--- config.mk ---
export PLATFORM = asap7
export DESIGN_NAME = store_buffer
export DESIGN_NICKNAME = d
export VERILOG_FILES = /design/src/rtl/store_buffer_pkg.sv /design/src/rtl/sb_byte_mask.sv /design/src/rtl/store_buffer.sv
export SDC_FILE = /design/constraint.sdc
export NUM_CORES = 1
export LEC_CHECK = 0
export BUFFER_PORTS_ARGS = -buffer_cell BUFx3_ASAP7_75t_R
export CAP_MARGIN = 20
export CORE_UTILIZATION = 55
export CORNER = TC
export CTS_CLUSTER_DIAMETER = 20
export DETAILED_ROUTE_END_ITERATION = 10
export HOLD_SLACK_MARGIN = 10.0
export PLACE_DENSITY = 0.81
export SYNTH_ARGS = -nofsm -noshare
export SYNTH_HDL_FRONTEND = slang
export SYNTH_SLANG_ARGS = --single-unit
--- constraint.sdc ---
# times in ps, capacitances in fF
create_clock -name clk -period 450 [get_ports clk]
set_clock_uncertainty 10 [all_clocks]
set_input_delay 22.5 -clock clk [delete_from_list [all_inputs] [get_ports clk]]
set_output_delay 22.5 -clock clk [all_outputs]
set_load 10 [all_outputs]
--- src/rtl/store_buffer_pkg.sv ---
// Shared constants and types for the store buffer between the MEM stage and data_memory.
package store_buffer_pkg;

   localparam int SB_DEPTH    = 4;
   localparam int BYTE_MASK_W = 4;

   localparam logic [2:0] FUNCT3_SB  = 3'b000;
   localparam logic [2:0] FUNCT3_SH  = 3'b001;
   localparam logic [2:0] FUNCT3_SW  = 3'b010;
   localparam logic [2:0] FUNCT3_LB  = 3'b000;
   localparam logic [2:0] FUNCT3_LH  = 3'b001;
   localparam logic [2:0] FUNCT3_LW  = 3'b010;
   localparam logic [2:0] FUNCT3_LBU = 3'b100;
   localparam logic [2:0] FUNCT3_LHU = 3'b101;

   typedef enum logic [1:0] {
      PORT_IDLE  = 2'b00,
      PORT_LOAD  = 2'b01,
      PORT_DRAIN = 2'b10
   } port_sel_e;

   typedef struct packed {
      logic [31:0] addr;
      logic [31:0] data;
      logic [2:0]  funct3;
   } sb_entry_t;

endpackage

--- src/rtl/sb_byte_mask.sv ---
// Byte-lane footprint of a load or store within its 32-bit word.
module sb_byte_mask
   import store_buffer_pkg::*;
(
   input  logic [2:0]             funct3,
   input  logic [1:0]             addr_lo,
   output logic [BYTE_MASK_W-1:0] mask
);

   // Access size depends only on funct3[1:0]; the unsigned bit does not change the footprint
   always_comb begin
      mask = 4'b0000;
      case (funct3[1:0])
         2'b00:   mask = 4'b0001 << addr_lo;
         2'b01:   mask = 4'b0011 << {addr_lo[1], 1'b0};
         2'b10:   mask = 4'b1111;
         default: mask = 4'b1111;
      endcase
   end

endmodule

--- src/rtl/store_buffer.sv ---
// FIFO write buffer that drains stores to data_memory whenever a load does not own the port,
// stalling any load whose bytes overlap a queued store.
module store_buffer
   import store_buffer_pkg::*;
#(
   parameter int DEPTH = SB_DEPTH,
   parameter int PTR_W = $clog2(DEPTH)
)(
   input  logic        clk,
   input  logic        rst,
   input  logic        st_valid_i,
   input  logic [31:0] st_addr_i,
   input  logic [31:0] st_data_i,
   input  logic [2:0]  st_funct3_i,
   output logic        st_ready_o,
   input  logic        ld_en_i,
   input  logic [31:0] ld_addr_i,
   input  logic [2:0]  ld_funct3_i,
   output logic        ld_stall_o,
   output logic        mem_read_en_o,
   output logic        mem_write_en_o,
   output logic [31:0] mem_addr_o,
   output logic [31:0] mem_wdata_o,
   output logic [2:0]  mem_funct3_o,
   output logic        empty_o
);

   localparam logic [PTR_W:0]   FULL_CNT = (PTR_W + 1)'(DEPTH);
   localparam logic [PTR_W:0]   ZERO_CNT = (PTR_W + 1)'(0);
   localparam logic [PTR_W:0]   ONE_CNT  = (PTR_W + 1)'(1);
   localparam logic [PTR_W-1:0] ZERO_PTR = PTR_W'(0);
   localparam logic [PTR_W-1:0] ONE_PTR  = PTR_W'(1);

   sb_entry_t              entry_r [DEPTH];
   logic [PTR_W-1:0]       wr_ptr_r;
   logic [PTR_W-1:0]       rd_ptr_r;
   logic [PTR_W:0]         count_r;

   logic [BYTE_MASK_W-1:0] entry_mask_s [DEPTH];
   logic [DEPTH-1:0]       entry_valid_s;
   logic [DEPTH-1:0]       entry_hit_s;
   logic [BYTE_MASK_W-1:0] ld_mask_s;
   logic                   push_s;
   logic                   pop_s;
   port_sel_e              port_sel_s;
   sb_entry_t              head_s;

   sb_byte_mask u_ld_mask (
      .funct3  (ld_funct3_i),
      .addr_lo (ld_addr_i[1:0]),
      .mask    (ld_mask_s)
   );

   // An entry is live when its distance from the head is below the occupancy count
   genvar gi;
   generate
      for (gi = 0; gi < DEPTH; gi++) begin : g_entry
         logic [PTR_W-1:0] offset_s;

         sb_byte_mask u_entry_mask (
            .funct3  (entry_r[gi].funct3),
            .addr_lo (entry_r[gi].addr[1:0]),
            .mask    (entry_mask_s[gi])
         );

         assign offset_s           = PTR_W'(gi) - rd_ptr_r;
         assign entry_valid_s[gi]  = ({1'b0, offset_s} < count_r);
         assign entry_hit_s[gi]    = entry_valid_s[gi]
                                  && (entry_r[gi].addr[31:2] == ld_addr_i[31:2])
                                  && ((entry_mask_s[gi] & ld_mask_s) != 4'b0000);
      end
   endgenerate

   assign ld_stall_o = ld_en_i && (entry_hit_s != {DEPTH{1'b0}});
   assign st_ready_o = (count_r != FULL_CNT);
   assign empty_o    = (count_r == ZERO_CNT);
   assign head_s     = entry_r[rd_ptr_r];
   assign push_s     = st_valid_i && st_ready_o;
   assign pop_s      = (port_sel_s == PORT_DRAIN);

   // Port owner: an unstalled load wins, otherwise drain the head if anything is queued
   always_comb begin
      port_sel_s = PORT_IDLE;
      if (ld_en_i && !ld_stall_o) begin
         port_sel_s = PORT_LOAD;
      end else if (!empty_o) begin
         port_sel_s = PORT_DRAIN;
      end else begin
         port_sel_s = PORT_IDLE;
      end
   end

   // Drive data_memory from the selected owner; idle cycles present all zeros
   always_comb begin
      mem_read_en_o  = 1'b0;
      mem_write_en_o = 1'b0;
      mem_addr_o     = 32'h0000_0000;
      mem_wdata_o    = 32'h0000_0000;
      mem_funct3_o   = 3'b000;
      case (port_sel_s)
         PORT_LOAD: begin
            mem_read_en_o = 1'b1;
            mem_addr_o    = ld_addr_i;
            mem_funct3_o  = ld_funct3_i;
         end
         PORT_DRAIN: begin
            mem_write_en_o = 1'b1;
            mem_addr_o     = head_s.addr;
            mem_wdata_o    = head_s.data;
            mem_funct3_o   = head_s.funct3;
         end
         PORT_IDLE: begin
            mem_read_en_o  = 1'b0;
            mem_write_en_o = 1'b0;
         end
         default: begin
            mem_read_en_o  = 1'b0;
            mem_write_en_o = 1'b0;
         end
      endcase
   end

   // Pointer and occupancy bookkeeping; reset discards every queued store
   always_ff @(posedge clk or posedge rst) begin
      if (rst) begin
         wr_ptr_r <= ZERO_PTR;
         rd_ptr_r <= ZERO_PTR;
         count_r  <= ZERO_CNT;
      end else begin
         if (push_s) begin
            wr_ptr_r <= wr_ptr_r + ONE_PTR;
         end
         if (pop_s) begin
            rd_ptr_r <= rd_ptr_r + ONE_PTR;
         end
         case ({push_s, pop_s})
            2'b10:   count_r <= count_r + ONE_CNT;
            2'b01:   count_r <= count_r - ONE_CNT;
            default: count_r <= count_r;
         endcase
      end
   end

   // Entry payload needs no reset; liveness comes from the pointers and count
   always_ff @(posedge clk) begin
      if (push_s) begin
         entry_r[wr_ptr_r] <= {st_addr_i, st_data_i, st_funct3_i};
      end
   end

endmodule

==> flow_summary.yaml, run 1 <==
clock_network:
  cts.clk_slew.worst_paths_ps: 16
  htreeDepth: 2
  insertion_delay_ps: 102
  cts-root-buf: "BUFx4"
  cts_tree: "built"
  cts_buffer_depth: 3
  cts.sinks: 275
  numCtsBuffers: 35
sta:
  layout_min_cycle_time_ps: 521
  worst_pin_slew_ps: 223
  fin_hold_ws_ps: 17.8
  setup_viol: 70
  rsz0062_at_grt: "yes"
  max_freq_mhz: 1920
  max_slew_margin_pct: 30.2
  fin_crit_sh_pct: 116
  setup_slack_ps: -70.7
  hold_viol_final: 0
  final-max-slew-violation-count: 0
route:
  wl_um: 6040
  routed_via_density: 7.49
  drc_errors: 0
  dr.pass1.iters: 6
  wl_per_cell_um: 2.41
  vias: 18800
  ant_nets: 0
  drtIter0Drc: 446
synthesis:
  yosysSeqAreaShare_pct: 36.5
  yosys_most_used_dff: "DFFHQNx1"
  ys_types: 37
  yosysTopAreaCellShare_pct: 35.3
  postSynthCellCount: 1769
  synth_area_leaders: "DFFHQNx1 35%, AO21x1 12%, OA211x2 9.8%, NOR2x1 8.1%, XOR2x2 7.2%"
  netlist_area_um2: 221
  synth-async-reset-ratio_pct: 2.55
  yosys.area.top_type: "DFFHQNx1"
  syn_area_per_cell_um2: 0.125
  synth_seq_cells: 275
  yosysWarnings: 1
power_and_ir_drop:
  p_leak_nw: 245
  clockPowerShare_pct: 11.9
  pwr-share-seq_pct: 31.6
  combPwrFrac_pct: 56.6
  power.switching_mw: 2.11
  swShare_pct: 38.3
  p_int_mw: 3.40
  ir_drop_mv: 6.85
  power.density_mw_per_mm2: 19500
worst_setup_path:
  endpoint_kind: "output pin"
  critPathKind: "reg2out"
  critPathLaunchType: "flop"
  critical_path.max_stage_delay_ps: 75
  reg2reg_slack_ps: 8
  crit_path_cell_trace: "BUFx3 -> OAI22x1 -> AO21x1 -> AND3x1 -> OA31x2 -> AO221x2 -> OR2x6 -> BUFx12f -> OA211x2 -> AO21x1 -> BUFx6f"
  crit_top_cell: "AO21x1"
  critical_path.slowest_cell: "DFFASRHQNx1"
  arrival_ps: 488
  required_ps: 418
  crit_fanout: 13
place:
  dp_worst_setup_slack_ps: 16.0
  gp_congestion: 0.635
  port_buffers: 177
  dp.cells: 2003
  placed_cell_area_um2: 235
  dpl.hpwl_um: 3640
die:
  io_pins: 178
  die_w_um: 22.1
  fp.dieH_um: 22.1
  coreArea_um2: 394
  start_util_pct: 56.2
  die_area_um2: 486
  rows: 73
flow_run:
  drv_cap: 0
hold_path:
  hold_path.class: "in2async"
global_routing:
  grt_max_degree: 151
  first_global_vias: 17500
  gr-total-overflow: 0
  grt_pass1_wl_um: 9180
  track_usage_pct: 14.7
final_layout:
  syn2layout_area_growth_pct: 27.5
  layout_commonest_cell: "BUFx2"
  final_layout_size_suffix_gt1_share_pct: 49.0
  layout_common_cells: "425 x BUFx2, 312 x AO21x1, 268 x DFFHQNx1, 205 x NOR2x1, 185 x OA211x2"
  num_antenna_cells: 0
  final_area_um2: 282
  fin_nets: 2437
  fin_cells: 2503
status:
  violations: "setup timing"
  outcome: "finished, violations left"
per-stage QoR:
step | total power [mW] | setup TNS [ps] | utilization (%)
after floorplan | 4.06 | 0 | -
after global placement | 4.45 | 0 | 59.6
after detailed placement | 4.47 | 0 | 59.6
after CTS | 5.40 | -4213 | 71.2
after global routing | 5.65 | -5489 | 71.6
final | 5.51 | -4599 | 71.6
cell usage after synthesis (2+ instances only):
cell         number
OA21x2           43
XOR2x2           99
OA31x2            3
AND5x1           21
AOI22x1           8
DFFASRHQNx1       7
OA22x2            7
AO221x1           2
BUFx2           108
OA211x2         185
DFFHQNx1        268
OR3x1             8
BUFx6f            7
INVx1           158
XNOR2x2           5
AND2x2           74
AND3x1            4
BUFx4f            8
AND4x1           39
AO21x1          313
XOR2x1            6
NOR2x1          205
NAND2x1         154
BUFx3            17
OR2x2             7
AO22x1            2
state kept, by name, summed over array words and instances, names as in the netlist:
signal    flops
count_r       3
entry_r     268
wr_ptr_r      2
rd_ptr_r      2
logic make-up after synthesis:
group	after synthesis	share of synthesized area, %
buffers and inverters	299	8.36
XOR/XNOR	110	8.01
AO/OA/AOI/OAI	569	26.1
AND/OR/NAND/NOR	514	20.9
flip-flops	275	36.5
other	1	0.0198
adder cells (fa/ha/maj)	1	0.0593
routing by layer:
| metal | global-route usage, % | wire, um | vias to the layer above |
|---|---|---|---|
| M1 | - | - | 7082 |
| M2 | 31.7 | 1920 | 9838 |
| M3 | 31.4 | 3030 | 1593 |
| M4 | 4.50 | 834 | 239 |
| M5 | 3.79 | 243 | 7 |
| M6 | 0.0514 | 13 | 0 |
| M7 | 0.0232 | 0 | - |
worst paths after layout:
check                                         start                  endpoint  depth (start not counted)
max in group asynchronous                       rst    count_r[2]$_DFFE_PP0P_                          8
hold reg to reg            entry_r[3][23]$_DFFE_PP_  entry_r[3][23]$_DFFE_PP_                          2
hold / removal                                  rst   rd_ptr_r[1]$_DFFE_PP0P_                          8
min in group clk                      st_data_i[22]  entry_r[3][25]$_DFFE_PP_                          7
setup / recovery             count_r[1]$_DFFE_PP0P_            mem_addr_o[29]                         11
setup reg to reg             count_r[1]$_DFFE_PP0P_   entry_r[3][6]$_DFFE_PP_                         11
power by group through the flow:
stage | combinational (mW) | sequential, mW | clock (mW)
after floorplan | 2.33 | 1.73 | 0
final | 3.12 | 1.74 | 0.654
after CTS | 3.02 | 1.73 | 0.653
after global placement | 2.70 | 1.75 | 0
after global routing | 3.21 | 1.76 | 0.677
after detailed placement | 2.71 | 1.76 | 0
cell type report:
cell class                 count  area [um^2]
tie                            7        0.306
inverter                     158         6.95
tap                          146         4.26
timing repair buffer         659         58.2
multi-input combinational   1195          122
fill                        1598          112
sequential                   275         80.8
clock buffer                  61         9.08
clock inverter                 2        0.423
worst max-delay path: cells and delay by family, from the launching register on:
family          cells  cell delay, ps
compound gates      6             172
buf+inv             3              81
flops               1              75
simple gates        2              55
timing repair:
action	CTS	global route
pin swaps	8	2
setup buffers	18	2
hold endpoints to repair	280	0
cloned	2	0
setup endpoints to repair	70	70
hold buffers	413	0
gates resized for setup	134	21
(Power assumes the default switching activity.)
==> run 2: changes to the inputs <==
--- a/config.mk
+++ b/config.mk
@@ -7,12 +7,13 @@
 export LEC_CHECK = 0
 export BUFFER_PORTS_ARGS = -buffer_cell BUFx3_ASAP7_75t_R
 export CAP_MARGIN = 20
-export CORE_UTILIZATION = 55
+export CORE_UTILIZATION = 43
 export CORNER = TC
 export CTS_CLUSTER_DIAMETER = 20
 export DETAILED_ROUTE_END_ITERATION = 10
 export HOLD_SLACK_MARGIN = 10.0
-export PLACE_DENSITY = 0.81
+export PLACE_DENSITY = 0.67
 export SYNTH_ARGS = -nofsm -noshare
 export SYNTH_HDL_FRONTEND = slang
 export SYNTH_SLANG_ARGS = --single-unit
+export TNS_END_PERCENT = 50
==> run 2 against run 1 <==
  * The run still ends with setup timing unresolved
  * Combinational power hardly changed
  * Final cell count fell by 3.1%
  * Wire length decreased by 2.9%
  * Sequential cell count did not move
  * Critical path depth is 1 lower
  * Utilization shrank 17 points
  * Global-route usage decreased by 3.4 points
  * Via count down 6.4%
  * Total power down 2.0%
  * Critical endpoint is now mem_wdata_o[18]
  * Largest cell class unchanged
  * Highest routed layer is now M5
==> flow_summary.yaml, run 2 (synthesized netlist as in run 1, its figures left out) <==
route:
  routed_via_density: 7.24
  vias: 17600
  drc_errors: 0
  wl_per_cell_um: 2.42
  top_layer: "M5"
  m2Wirelength_um: 2220
  wl_um: 5870
  m3WireLength_um: 2940
  dr.pass1.iters: 4
  wl_m4_um: 508
  drtIter0Drc: 417
  ant_nets: 0
power_and_ir_drop:
  power.density_mw_per_mm2: 19600
  power.switching_mw: 2.07
  ir_drop_mv: 6.47
  pwr-share-seq_pct: 31.8
  p_int_mw: 3.33
  p_total_mw: 5.40
  combPwrFrac_pct: 57.3
  p_leak_nw: 238
  clockPowerShare_pct: 10.9
  swShare_pct: 38.3
final_layout:
  final_layout_size_suffix_gt1_share_pct: 46.7
  num_antenna_cells: 0
  layout_commonest_cell: "BUFx2"
  fin_nets: 2354
  fin_cells: 2425
  final_area_um2: 275
  layout_common_cells: "346 x BUFx2, 313 x AO21x1, 268 x DFFHQNx1, 205 x NOR2x1, 185 x OA211x2"
  reg_top3: "entry_r: 268 flops, count_r: 3 flops"
  syn2layout_area_growth_pct: 24.5
  multi_input_comb_area_um2: 122
  regMostFlops: "entry_r"
  fillCellCount: 2625
  largest_reg_flops: 268
  seqCellArea_um2: 80.8
sta:
  rsz0062_at_grt: "yes"
  setup_viol: 70
  fin_crit_sh_pct: 112
  setup_slack_ps: -53.2
  worst_pin_slew_ps: 263
  layout_min_cycle_time_ps: 503
  max_slew_margin_pct: 17.7
  setup_tns_ps: -3230
  hold_viol_final: 0
  max_freq_mhz: 1990
  final-max-slew-violation-count: 0
die:
  fp.dieH_um: 24.7
  die_area_um2: 609
  start_util_pct: 43.6
  rows: 83
  die_w_um: 24.7
  io_pins: 178
  coreArea_um2: 507
worst_setup_path:
  endpoint_kind: "output pin"
  critical_path.slowest_cell: "DFFHQNx1"
  r2r_end: "entry_r[3][38]$_DFFE_PP_"
  crit_family: "simple AND/OR/NAND/NOR gates"
  critical_path.max_stage_delay_ps: 66
  crit_fanout: 6
  reg2reg_depth: 10
  path_buf_inv: 2
  arrival_ps: 471
  critPathKind: "reg2out"
  required_ps: 418
  crit_path_cell_trace: "XOR2x2 -> AND4x1 -> AND4x1 -> AND5x1 -> AO221x2 -> OR2x6 -> AND2x6 -> BUFx6f -> OA21x2 -> BUFx6f"
  critical_path_depth: 10
  reg2reg_slack_ps: 45
  critPathLaunchType: "flop"
  r2r-start: "count_r[0]$_DFFE_PP0P_"
global_routing:
  gr-total-overflow: 0
  grt_max_degree: 137
  track_usage_pct: 11.3
  grt_pass1_wl_um: 8840
  first_global_vias: 16400
status:
  violations: "setup timing"
  outcome: "finished, violations left"
clock_network:
  numCtsBuffers: 17
  cts.clk_slew.worst_paths_ps: 18
  cts_buffer_depth: 3
  htreeDepth: 1
  cts_tree: "built"
  cts-root-buf: "BUFx8"
  cts.sinks: 275
  insertion_delay_ps: 90
place:
  port_buffers: 177
  dp.cells: 2023
  dp_worst_setup_slack_ps: 19.5
  gp_congestion: 0.643
  dpl.hpwl_um: 3850
  placed_cell_area_um2: 235
flow_run:
  drv_cap: 0
hold_path:
  hold_path.class: "in2async"
-- run 2: per-layer routing --
| layer | global-route usage, % | vias to the layer above |
|---|---|---|
| M5 | 2.50 | 0 |
| M4 | 2.44 | 141 |
| M7 | 0 | - |
| M1 | - | 6900 |
| M6 | 0 | 0 |
| M3 | 24.4 | 959 |
| M2 | 25.2 | 9559 |
-- run 2: worst max path at each step --
stage,start,to
final,entry_r[2][51]$_DFFE_PP_,mem_wdata_o[18]
after global routing,rd_ptr_r[0]$_DFFE_PP0P_,mem_wdata_o[4]
after CTS,rd_ptr_r[0]$_DFFE_PP0P_,mem_wdata_o[4]
after detailed placement,rd_ptr_r[1]$_DFFE_PP0P_,mem_addr_o[18]
after global placement,rd_ptr_r[1]$_DFFE_PP0P_,mem_addr_o[20]
after floorplan,count_r[1]$_DFFE_PP0P_,mem_addr_o[22]
-- run 2: timing repair --
item | CTS | global route
pin swaps | 9 | 6
endpoints found under the hold margin | 280 | 0
setup buffers | 18 | 6
endpoints found under the setup margin | 70 | 70
resized for setup | 153 | 8
gates cloned | 3 | 1
hold buffers | 344 | 0
-- run 2: tightest hold or removal path, stage by stage --
cell and delay [ps]:
BUFx2 15, BUFx2 17, BUFx2 17, BUFx3 16, BUFx2 18, INVx1 7, BUFx2 28
-- run 2: through the flow --
step                      utilization [%]  hold WS [ps]
after floorplan                         -          6.08
after global placement               46.4          29.3
after detailed placement             46.4          29.4
after CTS                            54.1          10.6
after global routing                 54.3          10.0
final                                54.3          13.7
-- run 2: power by group through the flow --
stage	Combinational, mW	Sequential (mW)	Clock [mW]
CTS	3.07	1.72	0.591
finish	3.10	1.72	0.588
global placement	2.73	1.75	0
detailed placement	2.74	1.75	0
global route	3.21	1.74	0.612
floorplan	2.33	1.73	0
-- run 2: layout make-up --
cell class	instances	share of cell area, %
well taps	166	1.76
repair buffers	594	19.2
clock buffers	24	2.38
multi-input cells	1195	44.4
clock inverters	6	0.291
tie cells	7	0.111
inverters	158	2.52
flip-flops and latches	275	29.3
